$ cat config.mk
export PLATFORM = asap7
export DESIGN_NAME = pipelined_cla_adder
export DESIGN_NICKNAME = d
export VERILOG_FILES = /design/src/rtl/cla_pkg.sv /design/src/rtl/cla_block_slice.sv /design/src/rtl/pipelined_cla_adder.sv
export SDC_FILE = /design/constraint.sdc
export NUM_CORES = 1
export LEC_CHECK = 0
export ABC_AREA = 1
export BUFFER_PORTS_ARGS = -buffer_cell BUFx2_ASAP7_75t_R
export CAP_MARGIN = 10
export CORE_ASPECT_RATIO = 1.2
export CORE_UTILIZATION = 45
export CORNER = TC
export CTS_CLUSTER_DIAMETER = 20
export DETAILED_ROUTE_END_ITERATION = 10
export PLACE_DENSITY = 0.65
export SLEW_MARGIN = 20
export SYNTH_ARGS = -nofsm -noshare
export SYNTH_HDL_FRONTEND = slang
export SYNTH_SLANG_ARGS = --single-unit
$ cat constraint.sdc
# times in ps, capacitances in fF
create_clock -name clk -period 560 [get_ports clk]
set_input_delay 112 -clock clk [delete_from_list [all_inputs] [get_ports clk]]
set_output_delay 112 -clock clk [all_outputs]
set_load 1 [all_outputs]
$ cat src/rtl/cla_pkg.sv
// ============================================================================
//  Module      : cla_pkg
//  Description : Shared types and elaboration helpers for the pipelined
//                carry-lookahead adder: stage count, parameter legality,
//                lookahead tree depth and the (generate, propagate) pair.
//  Revision    : 1.0 - initial release
// ============================================================================
`default_nettype none

package cla_pkg;

    // Group generate/propagate pair carried through the lookahead tree.
    typedef struct packed {
        logic g;
        logic p;
    } gp_t;

    // Pipeline depth: one lookahead slice resolved per stage.
    function automatic int cla_stages(input int width, input int block);
        return width / block;
    endfunction

    // WIDTH must be a multiple of BLOCK; BLOCK a power of two in 4..WIDTH.
    function automatic bit cla_params_ok(input int width, input int block);
        return (block >= 4) && (block <= width) &&
               ((block & (block - 1)) == 0) && ((width % block) == 0);
    endfunction

    // Number of radix-4 prefix levels needed to span a BLOCK-bit slice.
    function automatic int cla_levels(input int block);
        int n;
        int span;
        n    = 0;
        span = 1;
        while (span < block) begin
            span = span * 4;
            n    = n + 1;
        end
        return n;
    endfunction

    // Prefix operator: hi covers the more significant bits.
    function automatic gp_t gp_combine(input gp_t hi, input gp_t lo);
        gp_t r;
        r.g = hi.g | (hi.p & lo.g);
        r.p = hi.p & lo.p;
        return r;
    endfunction

endpackage

`default_nettype wire

$ cat src/rtl/cla_block_slice.sv
// ============================================================================
//  Module      : cla_block_slice
//  Description : Purely combinational BLOCK-bit carry-lookahead slice built
//                from a radix-4 parallel-prefix tree.
//  Revision    : 1.0 - initial release
//
//  Ports:
//    a, b  in  BLOCK  slice operands
//    cin   in  1      carry into bit 0 of the slice
//    sum   out BLOCK  slice sum
//    g     out 1      group generate of the whole slice
//    p     out 1      group propagate of the whole slice
// ============================================================================
`default_nettype none

module cla_block_slice
    import cla_pkg::*;
#(
    parameter int BLOCK = 16
) (
    input  logic [BLOCK-1:0] a,
    input  logic [BLOCK-1:0] b,
    input  logic             cin,
    output logic [BLOCK-1:0] sum,
    output logic             g,
    output logic             p
);

    localparam int LEVELS = cla_levels(BLOCK);

    // Row l holds, per bit i, the group G/P of bits [i : i-4^l+1] (clipped at 0).
    // The top row therefore holds the prefix G/P of bits [i : 0].
    logic [LEVELS:0][BLOCK-1:0] w_gl;
    logic [LEVELS:0][BLOCK-1:0] w_pl;
    logic [BLOCK-1:0]           w_c;
    gp_t                        w_acc;

    always_comb begin
        w_gl  = '0;
        w_pl  = '0;
        w_c   = '0;
        w_acc = '0;
        sum   = '0;
        g     = 1'b0;
        p     = 1'b0;

        w_gl[0] = a & b;
        w_pl[0] = a ^ b;

        // Each level folds up to four neighbouring groups spaced 4^l apart.
        for (int l = 0; l < LEVELS; l++) begin
            for (int i = 0; i < BLOCK; i++) begin
                w_acc = '{g: w_gl[l][i], p: w_pl[l][i]};
                for (int j = 1; j < 4; j++) begin
                    if (i - j * (1 << (2 * l)) >= 0) begin
                        w_acc = gp_combine(w_acc,
                                           '{g: w_gl[l][i - j * (1 << (2 * l))],
                                             p: w_pl[l][i - j * (1 << (2 * l))]});
                    end
                end
                w_gl[l+1][i] = w_acc.g;
                w_pl[l+1][i] = w_acc.p;
            end
        end

        // Carry into bit i is the prefix of bits below it applied to cin.
        w_c[0] = cin;
        for (int i = 1; i < BLOCK; i++) begin
            w_c[i] = w_gl[LEVELS][i-1] | (w_pl[LEVELS][i-1] & cin);
        end

        sum = w_pl[0] ^ w_c;
        g   = w_gl[LEVELS][BLOCK-1];
        p   = w_pl[LEVELS][BLOCK-1];
    end

endmodule

`default_nettype wire

$ cat src/rtl/pipelined_cla_adder.sv
// ============================================================================
//  Module      : pipelined_cla_adder
//  Description : Pipelined carry-lookahead adder/subtractor. One BLOCK-bit
//                lookahead slice is resolved per clock; the inter-slice carry
//                is registered. The whole pipe advances together under a
//                valid/ready handshake on both sides.
//  Revision    : 1.0 - initial release
//
//  Optional feature macro: PIPELINED_CLA_OVERFLOW_EN adds the signed
//  overflow output, aligned with s.
//
//  Ports:
//    clk        in  1      rising-edge clock
//    rst        in  1      synchronous active-high reset
//    in_valid   in  1      operands valid
//    in_ready   out 1      operands accepted this cycle
//    x, y       in  WIDTH  operands
//    carry_in   in  1      carry into bit 0 (ignored when sub=1)
//    sub        in  1      1: x - y
//    out_valid  out 1      result valid
//    out_ready  in  1      downstream accepts result
//    s          out WIDTH  sum/difference (mod 2^WIDTH)
//    carry_out  out 1      carry out of MSB (sub: 1 = no borrow)
//    overflow   out 1      signed overflow (macro build only)
// ============================================================================
`default_nettype none

module pipelined_cla_adder
    import cla_pkg::*;
#(
    parameter int WIDTH = 32,
    parameter int BLOCK = 16
) (
    input  logic             clk,
    input  logic             rst,
    input  logic             in_valid,
    output logic             in_ready,
    input  logic [WIDTH-1:0] x,
    input  logic [WIDTH-1:0] y,
    input  logic             carry_in,
    input  logic             sub,
    output logic             out_valid,
    input  logic             out_ready,
    output logic [WIDTH-1:0] s,
    output logic             carry_out
`ifdef PIPELINED_CLA_OVERFLOW_EN
    ,
    output logic             overflow
`endif
);

    localparam int STAGES = cla_stages(WIDTH, BLOCK);

    if (!cla_params_ok(WIDTH, BLOCK)) begin : g_bad_params
        $error("pipelined_cla_adder: WIDTH must be a multiple of BLOCK, BLOCK a power of two in 4..WIDTH");
    end

    // Stage k registers: r_x holds finished sum slices 0..k plus untouched
    // upper x slices; r_y holds the (possibly inverted) y operand; r_c is the
    // carry out of slice k.
    logic [STAGES-1:0] r_valid;
    logic [WIDTH-1:0]  r_x [STAGES];
    logic [WIDTH-1:0]  r_y [STAGES];
    logic [STAGES-1:0] r_c;

    logic [WIDTH-1:0]  w_nx [STAGES];
    logic [WIDTH-1:0]  w_ny [STAGES];
    logic [STAGES-1:0] w_nc;
    logic [STAGES-1:0] w_nv;
    logic              w_adv;

`ifdef PIPELINED_CLA_OVERFLOW_EN
    logic              r_ovf;
    logic              w_ovf;
`endif

    // Single global advance: bubbles are not squeezed out.
    assign w_adv    = !out_valid || out_ready;
    assign in_ready = w_adv;

    // Valid bits simply shift; the oldest bit falls off the top.
    assign w_nv = (r_valid << 1) | STAGES'(in_valid);

    for (genvar k = 0; k < STAGES; k++) begin : g_stage
        logic [WIDTH-1:0] w_a;
        logic [WIDTH-1:0] w_b;
        logic             w_ci;
        logic [BLOCK-1:0] w_sum;
        logic             w_g;
        logic             w_p;
        logic [WIDTH-1:0] w_x_next;

        if (k == 0) begin : g_first
            // Subtraction is x + ~y + 1; carry_in is ignored then.
            assign w_a  = x;
            assign w_b  = sub ? ~y : y;
            assign w_ci = sub | carry_in;
        end else begin : g_next
            assign w_a  = r_x[k-1];
            assign w_b  = r_y[k-1];
            assign w_ci = r_c[k-1];
        end

        cla_block_slice #(
            .BLOCK (BLOCK)
        ) u_slice (
            .a   (w_a[k*BLOCK +: BLOCK]),
            .b   (w_b[k*BLOCK +: BLOCK]),
            .cin (w_ci),
            .sum (w_sum),
            .g   (w_g),
            .p   (w_p)
        );

        always_comb begin
            w_x_next                   = w_a;
            w_x_next[k*BLOCK +: BLOCK] = w_sum;
        end

        assign w_nx[k] = w_x_next;
        assign w_ny[k] = w_b;
        assign w_nc[k] = w_g | (w_p & w_ci);

`ifdef PIPELINED_CLA_OVERFLOW_EN
        if (k == STAGES - 1) begin : g_last
            // Carry into the MSB is recovered from its sum bit and operands.
            assign w_ovf = (w_sum[BLOCK-1] ^ w_a[WIDTH-1] ^ w_b[WIDTH-1]) ^ w_nc[k];
        end
`endif
    end

    always_ff @(posedge clk) begin
        if (rst) begin
            r_valid <= '0;
            r_c     <= '0;
            for (int i = 0; i < STAGES; i++) begin
                r_x[i] <= '0;
                r_y[i] <= '0;
            end
`ifdef PIPELINED_CLA_OVERFLOW_EN
            r_ovf   <= 1'b0;
`endif
        end else if (w_adv) begin
            r_valid <= w_nv;
            r_c     <= w_nc;
            for (int i = 0; i < STAGES; i++) begin
                r_x[i] <= w_nx[i];
                r_y[i] <= w_ny[i];
            end
`ifdef PIPELINED_CLA_OVERFLOW_EN
            r_ovf   <= w_ovf;
`endif
        end
    end

    assign out_valid = r_valid[STAGES-1];
    assign s         = r_x[STAGES-1];
    assign carry_out = r_c[STAGES-1];
`ifdef PIPELINED_CLA_OVERFLOW_EN
    assign overflow  = r_ovf;
`endif

endmodule

`default_nettype wire

==> reports/qor.yml, run 1 <==
status:
  status: "finished clean"
worst_setup_path:
  critPathBufInv: 4
  rr_endpoint: "r_x[0][56]"
  slowest_stage: "BUFx2"
  crit_end: "r_x[0][11]"
  cp_num_cells: 14
  r2r_start: "r_y[0][16]"
  rr_worst_depth: 12
  cpPeakStageDelay_ps: 39
  critPathLaunch: "sub"
  crit_family: "buffers and inverters"
  worst_setup_path_end_kind: "flip-flop"
  path_class: "input pin to flip-flop"
  crit_path_max_fanout: 14
  worst_ep_arrival_time_ps: 452
  ff2ff_setup_slack_ps: 219
  cp-start-kind: "input pin"
  worstPathCellList: "BUFx2 > NOR2x1 > INVx1 > FAx1 > INVx1 > FAx1 > INVx1 > FAx1 > OA21x2 > OAI21x1 > OAI21x1 > NAND2x1 > XOR2x2 > OAI21x1"
  crit_required_ps: 607
synth:
  avgSynthCellArea_um2: 0.126
  yosys-top-cells-count: "124 x INVx1, 84 x DFFHQNx1, 64 x NAND2x1"
  synth_top_area_cell: "DFFHQNx1"
  syn_inst: 644
  synth.most_common_cell: "INVx1"
  synthTopCellsByArea: "DFFHQNx1 30%, XOR2x2 10%, AO22x1 7.1%"
  async_reset_ff_share_pct: 0
  netlist_area_um2: 81.2
  synth_top_cell_area_share_pct: 30.2
  ys_ff_latch: 84
  synthFlopType: "DFFHQNx1"
  synth_warnings: 1
  seq_area_frac_synth_pct: 30.2
  ys_types: 32
  syn_nets: 720
sta:
  setup_viol: 0
  fin_crit_ps: 405
  clock_skew_ps: 5.23
  worstMarginPinSlew_ps: 169
  hold_viol_final: 0
  drv_slew: 0
  post-route-period-util_pct: 72.4
  rsz0062_at_grt: "false"
  finalSetupTns_ps: 0
  maxSlewHeadroom_pct: 47.1
  fmax_mhz: 2470
drt:
  vias_per_cell: 6.12
  m2_length_um: 540
  wire_per_inst_um: 1.67
  drc: 0
  drtIter0Drc: 57
  wl_m3_um: 751
  vias: 5237
  routed_wl_mm: 1.43
  antenna_left: 0
  first_pass_iters: 3
  routed-wl-m4_um: 85
pwr:
  p_seq_share_pct: 38.4
  internal_power_mw: 0.393
  p_sw_share_pct: 30.6
  leakagePower_nw: 72.6
  p_sw_mw: 0.173
  power_density_nw_per_um2: 6030
  p_clk_share_pct: 30.3
  comb_power_share_pct: 31.3
  ir_drop_v: 0.00172
clock_network:
  htree_num_levels: 3
  clkSinkCount: 84
  cts_buffers: 9
  clk_latency_ps: 65
  clk_pin_slew_worst_paths_ps: 29
  cts_resized: 0
  postCtsSetupBuffers: 0
  tritoncts: "built"
  root_buffer: "BUFx4"
  postCtsHoldBufs: 0
  clk_path_buf_depth: 2
place:
  io_buffers: 104
  gp_congestion: 0.535
  place_inst: 840
  hpwl_mm: 1.18
worst_hold_path:
  whs_path_depth: 1
  hold_class: "flip-flop to flip-flop"
global_routing:
  grt_max_degree: 59
  grt_pass1_vias: 5378
  grt-ovfl-total: 0
  grt_util_all_layers_pct: 7.60
  grt_pass1_wl_mm: 2.39
flow_run:
  cap_viol_max_count: 0
finish:
  num-fill-cells: 946
  drive_gt1_share_pct: 32.9
  area_growth_pct: 15.4
  final_cells: 856
  multiInputGateArea_um2: 49.4
  final_nets: 819
  ff_latch_area_um2: 24.5
  antenna_cells: 0
floorplan:
  rows: 54
  initial_core_util_pct: 45.6
  core-area_um2: 178
  boundaryPins: 105
  die_w_um: 14.3
  dieArea_um2: 238
  fp.dieH_um: 16.7
==> placed cells by master, fill, tap and decap left out <==
| master | netlist | routed |
|---|---|---|
| AND2x2 | 29 | 29 |
| NAND2x2 | 1 | 1 |
| OAI21x1 | 48 | 48 |
| BUFx4 | 0 | 9 |
| AOI21x1 | 25 | 25 |
| NAND3x1 | 9 | 9 |
| NOR2x1 | 46 | 46 |
| BUFx3 | 1 | 4 |
| FAx1 | 6 | 6 |
| XNOR2x2 | 19 | 19 |
| OA21x2 | 8 | 8 |
| NAND2x1 | 64 | 64 |
| OAI22x1 | 23 | 23 |
| BUFx24 | 0 | 4 |
| XOR2x1 | 4 | 4 |
| INVx6 | 0 | 1 |
| AO22x1 | 44 | 44 |
| OR4x1 | 1 | 1 |
| AO22x2 | 2 | 2 |
| INVx1 | 124 | 123 |
| NOR2x2 | 3 | 3 |
| MAJx2 | 4 | 4 |
| DFFHQNx1 | 84 | 84 |
| AO21x1 | 13 | 13 |
| AOI22x1 | 1 | 1 |
| OR2x2 | 2 | 2 |
| AND3x1 | 6 | 6 |
| XOR2x2 | 51 | 51 |
| OR5x1 | 1 | 1 |
| CKINVDCx5p33 | 0 | 1 |
| AO32x1 | 1 | 1 |
| BUFx2 | 17 | 105 |
| INVx2 | 2 | 3 |
| NOR3x1 | 3 | 3 |
==> power by group through the flow <==
| stage | Clock, mW | Combinational, mW | Sequential, mW |
|---|---|---|---|
| finish | 0.171 | 0.177 | 0.217 |
| global route | 0.178 | 0.187 | 0.218 |
| CTS | 0.174 | 0.179 | 0.217 |
| detailed placement | 0 | 0.178 | 0.225 |
| global placement | 0 | 0.177 | 0.225 |
| floorplan | 0 | 0.147 | 0.223 |
==> metal layers <==
layer | track usage (%) | part of all wire (%)
M7 | 0 | 0
M6 | 0 | 0
M5 | 2.31 | 3.5
M4 | 1.96 | 6.0
M3 | 16.8 | 53
M2 | 15.6 | 38
==> through the flow <==
| stage | util [%] | total power, mW | worst slack [ps] | hold slack (ps) | instance area, um2 |
|---|---|---|---|---|---|
| after CTS | 52.7 | 0.570 | 154 | 51.2 | 93.7 |
| final | 52.7 | 0.565 | 155 | 51.1 | 93.7 |
| after global routing | 52.7 | 0.584 | 139 | 52.1 | 93.7 |
| after detailed placement | 50.9 | 0.403 | 83.0 | 51.6 | 90.5 |
| after global placement | 50.9 | 0.401 | 89.1 | 51.3 | 90.5 |
| after floorplan | - | 0.370 | 107 | 50.0 | 81.2 |
==> worst min path at each step <==
stage | to | start
2_1_floorplan | r_x[0][32] | r_x[0][32]
4_1_cts | r_x[0][41] | r_x[0][41]
5_1_grt | r_x[0][41] | r_x[0][41]
3_5_place_dp | r_x[0][41] | r_x[0][41]
6_report | r_x[0][41] | r_x[0][41]
3_3_place_gp | r_x[0][32] | r_x[0][32]
==> logic make-up (layout without fill, tap and decap cells) <==
logic type,after synthesis,in the layout,share of synthesized area [%]
and+or+nand+nor,165,165,19.2
DFF,84,84,30.2
xor gates and xnor gates,74,74,14.7
AOI/OAI and AO/OA,165,165,24.8
adders and majority gates,10,10,2.16
buffers and inverters,146,250,8.96
==> layout make-up <==
type                    count  area share (%)
clock inverters             2           0.467
flip-flops and latches     84            26.1
well taps                 108            3.36
multi-input cells         414            52.7
inverters                 126            5.93
clock buffers              14            2.92
repair buffers            108            8.46
==> state kept, by name (all words and copies together), names as in the netlist <==
name	flops
r_x	64
r_y	16
r_c	2
r_valid	2
(Power assumes the default switching activity.)
==> inputs of run 2 (changes only) <==
--- a/config.mk
+++ b/config.mk
@@ -5,7 +5,7 @@
 export SDC_FILE = /design/constraint.sdc
 export NUM_CORES = 1
 export LEC_CHECK = 0
-export ABC_AREA = 1
+export ABC_AREA = 0
 export BUFFER_PORTS_ARGS = -buffer_cell BUFx2_ASAP7_75t_R
 export CAP_MARGIN = 10
 export CORE_ASPECT_RATIO = 1.2
@@ -13,7 +13,7 @@
 export CORNER = TC
 export CTS_CLUSTER_DIAMETER = 20
 export DETAILED_ROUTE_END_ITERATION = 10
-export PLACE_DENSITY = 0.65
+export PLACE_DENSITY = 0.68
 export SLEW_MARGIN = 20
 export SYNTH_ARGS = -nofsm -noshare
 export SYNTH_HDL_FRONTEND = slang
==> constraint.sdc (replaced) <==
# times in ps, capacitances in fF
create_clock -name clk -period 330 [get_ports clk]
set_input_delay 66 -clock clk [delete_from_list [all_inputs] [get_ports clk]]
set_output_delay 66 -clock clk [all_outputs]
set_load 1 [all_outputs]
==> run 2 against run 1 <==
Net effect:
- the run now ends with setup timing unresolved
- non-clock buffer count is 85 higher
- critical path depth down 2
- core utilization grew 2.6 points
- area after synthesis increased by 3.1%
- sequential power up 74%
- total power rose by 66%
- worst setup slack got worse by 210 ps
- final cell count is 6.7% higher
- register-to-register slack got worse by 270 ps
- critical path type is now flip-flop to flip-flop
- critical endpoint is now r_c[1]
==> reports/qor.yml, run 2 <==
place:
  hpwl_mm: 1.27  # was 1.18 mm
  place_inst: 894  # was 840
  io_buffers: 104  # unchanged
  dpl_cell_area_um2: 99.3  # was 90.5 um2
  gp_congestion: 0.547  # was 0.535
clock_network:
  postCtsHoldBufs: 0  # unchanged
  htree_num_levels: 3  # unchanged
  clk_pin_slew_worst_paths_ps: 26  # was 29 ps
  clkSinkCount: 84  # unchanged
  clk_path_buf_depth: 2  # unchanged
  root_buffer: "BUFx4"  # unchanged
  clk_latency_ps: 65  # about the same
  tritoncts: "built"  # unchanged
  cts_buffers: 9  # unchanged
global_routing:
  grt_pass1_wl_mm: 2.66  # was 2.39 mm
  grt_pass1_vias: 5971  # was 5378
  grt_util_all_layers_pct: 8.19  # was 7.60%
  grt-ovfl-total: 0  # unchanged
  grt_max_degree: 78  # was 59
worst_setup_path:
  crit_path_max_fanout: 2  # was 14
  path_class: "flip-flop to flip-flop"  # was input pin to flip-flop
  worst_ep_arrival_time_ps: 431  # was 452 ps
  crit_required_ps: 379  # was 607 ps
  cp-start-kind: "flip-flop"  # was input pin
  worst_setup_path_end_kind: "flip-flop"  # unchanged
sta:
  fin_ws_ps: -51.9  # was 155 ps
  setup_viol: 10  # was 0
  drv_slew: 0  # unchanged
  clock_skew_ps: 5.24  # was 5.23 ps
  rsz0062_at_grt: "true"  # was false
  fin_crit_ps: 382
  hold_viol_final: 0  # unchanged
  worstMarginPinSlew_ps: 142  # was 169 ps
  fmax_mhz: 2620
  maxSlewHeadroom_pct: 55.7  # was 47.1%
  post-route-period-util_pct: 116
floorplan:
  dieArea_um2: 245  # was 238 um2
  core-area_um2: 184  # was 178 um2
  die_w_um: 14.5  # was 14.3 um
  boundaryPins: 105  # unchanged
  initial_core_util_pct: 45.4  # was 45.6%
  fp.dieH_um: 16.9  # was 16.7 um
  rows: 55  # was 54
synth:
  yosys-top-cells-count: "84 x DFFHQNx1, 69 x OA211x2, 68 x INVx1"  # was 124 x INVx1, 84 x DFFHQNx1, 64 x NAND2x1
  avgSynthCellArea_um2: 0.132  # was 0.126 um2
  synthTopCellsByArea: "DFFHQNx1 29%, XOR2x2 10%, OA211x2 9.6%"  # was DFFHQNx1 30%, XOR2x2 10%, AO22x1 7.1%
  ys_types: 39  # was 32
  synth.most_common_cell: "DFFHQNx1"  # was INVx1
  synth_top_area_cell: "DFFHQNx1"  # unchanged
  synth_warnings: 1  # unchanged
  netlist_area_um2: 83.7  # was 81.2 um2
  synth_top_cell_area_share_pct: 29.3  # was 30.2%
  syn_nets: 709  # was 720
  syn_inst: 633  # was 644
  seq_area_frac_synth_pct: 29.3  # was 30.2%
  synthFlopType: "DFFHQNx1"  # unchanged
  async_reset_ff_share_pct: 0  # unchanged
  ys_ff_latch: 84  # unchanged
drt:
  vias_per_cell: 6.59  # was 6.12
  wire_per_inst_um: 1.75  # was 1.67 um
  drc: 0  # unchanged
  first_pass_iters: 4  # was 3
  vias: 6016  # was 5237
  drtIter0Drc: 134  # was 57
  antenna_left: 0  # unchanged
  routed_wl_mm: 1.60  # was 1.43 mm
status:
  status: "complete, but fails checks"  # was finished clean
  violations: "setup timing"
finish:
  drive_gt1_share_pct: 56.9  # was 32.9%
  area_growth_pct: 21.7  # was 15.4%
  antenna_cells: 0  # unchanged
  final_area_um2: 102  # was 93.7 um2
  num-fill-cells: 950  # was 946
  largest_reg_flops: 64  # unchanged
  final_cells: 913  # was 856
  regMostFlops: "r_x"  # unchanged
  layout_commonest_cell: "BUFx2"  # was INVx1
  final_nets: 874  # was 819
  top_regs: "r_x x64, r_y x16"  # unchanged
  final_cell_mix: "103 x BUFx2, 84 x DFFHQNx1, 83 x BUFx3"  # was 123 x INVx1, 105 x BUFx2, 84 x DFFHQNx1
pwr:
  power_density_nw_per_um2: 9220  # was 6030 nW/um2
  leakagePower_nw: 87.0  # was 72.6 nW
  ir_drop_v: 0.00355  # was 0.00172 V
flow_run:
  cap_viol_max_count: 0  # unchanged
worst_hold_path:
  hold_class: "input pin to flip-flop"  # was flip-flop to flip-flop
run 2: cell count changes after synthesis, moves of 12 or more:
cell	before	now
OA211x2	0	69
INVx1	124	68
OAI21x1	48	2
AO22x1	44	9
NOR2x1	46	12
AOI21x1	25	3
MAJx2	4	26
XNOR2x2	19	37
AO21x1	13	30
BUFx2	17	33
OAI22x1	23	9
OR2x2	2	16
AO221x1	0	12
OR3x1	0	12
run 2: final timing paths:
check                           cells past startpoint        from  slack [ps]    endpoint
worst max-delay path                               12  r_y[0][16]         -52      r_c[1]
worst min-delay path                                2         rst          25  r_valid[1]
worst max register to register                     12  r_y[0][16]         -52      r_c[1]
worst min register to register                      1   r_x[0][8]          54   r_x[0][8]
run 2: repair_timing:
item,4_1_cts,5_1_grt
gates resized for setup,12,0
pin swaps,10,4
endpoints found under the setup margin,15,12
setup buffers,3,1
run 2: layout make-up:
type                            count  area (um2)  area share [%]
Clock buffer                       13        1.62            1.59
Clock inverter                      3       0.321           0.315
Sequential cell                    84        24.5            24.0
Multi-Input combinational cell    441        53.0            52.1
Timing Repair Buffer              193        16.1            15.8
Inverter                           69        3.08            3.02
Tap cell                          110        3.21            3.15
run 2: worst max-delay path, stage by stage (launching register included):
cell and delay [ps]:
DFFHQNx1 63, MAJx2 35, OA21x2 18, OAI22x1 20
FAx1 28, MAJx2 34, OR4x1 33, OA21x2 21
MAJx2 29, OA21x2 26, OR3x1 27, AND3x1 18
AOI211x1 14
run 2: logic make-up (layout without fill, tap and decap cells):
| family | count (synthesis) | after routing | synth area share [%] |
|---|---|---|---|
| compound gates | 163 | 163 | 23.1 |
| simple gates | 152 | 152 | 16.6 |
| buf+inv | 108 | 278 | 7.40 |
| xor+xnor | 94 | 94 | 18.1 |
| flops | 84 | 84 | 29.3 |
| fa+ha+maj | 32 | 32 | 5.54 |
run 2: stage by stage:
step / TNS, ps / total power [mW] / worst slack (ps) / util [%] / hold WS (ps)
6_report: -279 / 0.940 / -51.9 / 55.2 / 24.9
5_1_grt: -386 / 0.972 / -60.8 / 55.2 / 21.6
4_1_cts: -273 / 0.945 / -51.4 / 55.2 / 23.2
3_5_place_dp: -1264 / 0.745 / -126 / 53.8 / 54.7
3_3_place_gp: -1200 / 0.741 / -122 / 53.8 / 54.0
2_1_floorplan: -1240 / 0.653 / -187 / - / 52.6
run 2: layer usage:
metal	global-route usage, %	wire (um)
M2	17.5	604
M3	17.7	815
M4	1.64	110
M5	2.87	69
M6	0	0
M7	0	0
run 2: report_power, final:
group | internal [mW] | leakage, nW | switching, mW
sequential | 0.352 | 19.1 | 0.0253
combinational | 0.211 | 65.5 | 0.147
clock | 0.0966 | 2.47 | 0.109
==> inputs of run 3 (changes only) <==
--- a/config.mk
+++ b/config.mk
@@ -14,6 +14,7 @@
 export CTS_CLUSTER_DIAMETER = 20
 export DETAILED_ROUTE_END_ITERATION = 10
 export PLACE_DENSITY = 0.68
+export REMOVE_ABC_BUFFERS = 1
 export SLEW_MARGIN = 20
 export SYNTH_ARGS = -nofsm -noshare
 export SYNTH_HDL_FRONTEND = slang
==> run 3 against run 2 <==
Net effect:
- non-clock buffer count shrank 4
- critical path type unchanged
- via count shrank 1.8%
- sequential power is essentially flat
- critical path depth is the same
- register-to-register slack is essentially flat
- global-route usage shrank 0.11 points
- clock skew shrank 0.54 ps
- combinational power shrank 1%
- final cell count shrank 0.44%
- maximum frequency shrank 0.31%
- largest cell class unchanged
- worst setup slack lost 1.2 ps
- clock-buffer cell count grew 2
- the flow still finishes with violations (setup timing)
==> reports/qor.yml, run 3 (synthesis results as in run 2) <==
sta:
  post-route-period-util_pct: 116  # about the same
  rsz0062_at_grt: "true"  # unchanged
  setup_viol: 12  # was 10
  worstMarginPinSlew_ps: 161  # was 142 ps
  finalSetupTns_ps: -315  # was -279 ps
  maxSlewHeadroom_pct: 49.6  # was 55.7%
  fmax_mhz: 2610  # was 2620 MHz
  clock_skew_ps: 4.70  # was 5.24 ps
  hold_ws_ps: 20.5  # was 24.9 ps
  drv_slew: 0  # unchanged
  hold_viol_final: 0  # unchanged
  fin_ws_ps: -53.1  # was -51.9 ps
  fin_crit_ps: 383  # was 382 ps
drt:
  routed_wl_mm: 1.59  # was 1.60 mm
  drtIter0Drc: 101  # was 134
  drc: 0  # unchanged
  first_pass_iters: 3  # was 4
  vias: 5907  # was 6016
  wire_per_inst_um: 1.74  # was 1.75 um
  vias_per_cell: 6.50  # was 6.59
  antenna_left: 0  # unchanged
worst_hold_path:
  hold_class: "input pin to flip-flop"  # unchanged
  worstHoldStart: "rst"  # unchanged
clock_network:
  clk_pin_slew_worst_paths_ps: 27  # was 26 ps
  tritoncts: "built"  # unchanged
  clkSinkCount: 84  # unchanged
  root_buffer: "BUFx4"  # unchanged
  htree_num_levels: 3  # unchanged
  postCtsHoldBufs: 0  # unchanged
  cts_buffers: 9  # unchanged
  clk_latency_ps: 65  # about the same
  clk_path_buf_depth: 2  # unchanged
pwr:
  leakagePower_nw: 88.2  # was 87.0 nW
  p_sw_mw: 0.278  # was 0.281 mW
  comb_power_share_pct: 34.4  # was 38.0%
  ir_drop_v: 0.00287  # was 0.00355 V
  total_power_mw: 1.02  # was 0.940 mW
  p_clk_share_pct: 28.7  # was 21.9%
  power_density_nw_per_um2: 10000  # was 9220 nW/um2
  p_sw_share_pct: 27.1  # was 29.9%
  p_seq_share_pct: 36.9  # was 40.1%
  internal_power_mw: 0.747  # was 0.659 mW
worst_setup_path:
  path_class: "flip-flop to flip-flop"  # unchanged
  worst_setup_path_end_kind: "flip-flop"  # unchanged
  worst_ep_arrival_time_ps: 433  # was 431 ps
  slowest_stage: "DFFHQNx1"  # unchanged
  crit_family: "adder cells"  # unchanged
  crit_required_ps: 380  # was 379 ps
  critPathBufInv: 0  # unchanged
  r2r_start: "r_y[0][16]"  # unchanged
  critPathLaunch: "r_y[0][16]"  # unchanged
  cpPeakStageDelay_ps: 60  # was 63 ps
  worstPathCellList: "MAJx2 > OA21x2 > OAI22x1 > FAx1 > MAJx2 > OR4x1 > OA21x2 > MAJx2 > OA21x2 > OR3x1 > AND3x1 > AOI211x1"  # unchanged
  crit_path_max_fanout: 2  # unchanged
  cp-start-kind: "flip-flop"  # unchanged
floorplan:
  boundaryPins: 105  # unchanged
  core-area_um2: 184  # unchanged
  initial_core_util_pct: 45.4  # unchanged
  dieArea_um2: 245  # unchanged
  rows: 55  # unchanged
  fp.dieH_um: 16.9  # unchanged
  die_w_um: 14.5  # unchanged
finish:
  final_core_util_pct: 55.5  # was 55.2%
  top_regs: "r_x x64, r_y x16"  # unchanged
  layout_commonest_cell: "BUFx2"  # unchanged
  antenna_cells: 0  # unchanged
  drive_gt1_share_pct: 56.6  # was 56.9%
  largest_reg_flops: 64  # unchanged
  final_nets: 870  # was 874
  final_area_um2: 102  # about the same
  num-fill-cells: 988  # was 950
  area_growth_pct: 22.3  # was 21.7%
  final_cells: 909  # was 913
  final_cell_mix: "102 x BUFx2, 84 x DFFHQNx1, 82 x BUFx3"  # was 103 x BUFx2, 84 x DFFHQNx1, 83 x BUFx3
  regMostFlops: "r_x"  # unchanged
place:
  gp_congestion: 0.544  # was 0.547
  io_buffers: 104  # unchanged
  place_inst: 886  # was 894
  hpwl_mm: 1.25  # was 1.27 mm
  dpl_cell_area_um2: 98.3  # was 99.3 um2
  pre_cts_ws_ps: -133  # was -126 ps
global_routing:
  grt_pass1_vias: 5952  # was 5971
  grt_util_all_layers_pct: 8.08  # was 8.19%
  grt_pass1_wl_mm: 2.64  # was 2.66 mm
  grt_max_degree: 78  # unchanged
  grt-ovfl-total: 0  # unchanged
status:
  violations: "setup timing"  # unchanged
  status: "complete, but fails checks"  # unchanged
flow_run:
  cap_viol_max_count: 0  # unchanged
==> run 3: changes by cell type in the layout (fill, tap and decap cells not counted), moves of 2 or more <==
cell    delta
BUFx10     +3
BUFx24     +3
BUFx6f     -5
INVx5      -2
==> run 3: path summary, 6_finish.rpt <==
| path | end | slack (ps) | depth (start not counted) |
|---|---|---|---|
| max | r_c[1] | -53 | 12 |
| min | r_valid[1] | 21 | 2 |
| max reg2reg | r_c[1] | -53 | 12 |
| min reg2reg | r_x[0][4] | 54 | 1 |
==> run 3: worst reg2reg max path, delay by kind of cell (launching register included) <==
family | cells | stage delay, ps
flops | 1 | 60
compound gates | 5 | 105
fa+ha+maj | 4 | 124
simple gates | 3 | 80
==> run 3: area by class of cell <==
class	count	area, um2	share of cell area [%]
timing repair buffer	189	15.6	15.2
multi-input combinational	441	53.0	51.8
clock buffer	15	2.95	2.88
inverter	69	3.06	2.99
clock inverter	1	0.0729	0.0712
sequential	84	24.5	23.9
tap	110	3.21	3.13
==> run 3: power groups by stage <==
stage	Sequential [mW]	Clock, mW	Combinational, mW
final	0.378	0.294	0.353
after global routing	0.381	0.305	0.369
after CTS	0.379	0.296	0.352
after detailed placement	0.391	0	0.348
after global placement	0.390	0	0.345
after floorplan	0.391	0	0.249
==> run 3: timing repair <==
item / 4_1_cts / 5_1_grt
resized for setup: 13 / 1
setup endpoints to repair: 19 / 12
pin swaps: 14 / 8
setup buffers: 4 / 3
endpoints found under the hold margin: 0 / 0
==> run 3: layer usage <==
metal	up-vias	routed length, um	track usage, %
M7	-	0	0
M2	3146	589	16.7
M4	65	106	2.06
M3	236	834	18.1
M6	0	0	0
M1	2460	-	-
M5	0	55	2.09
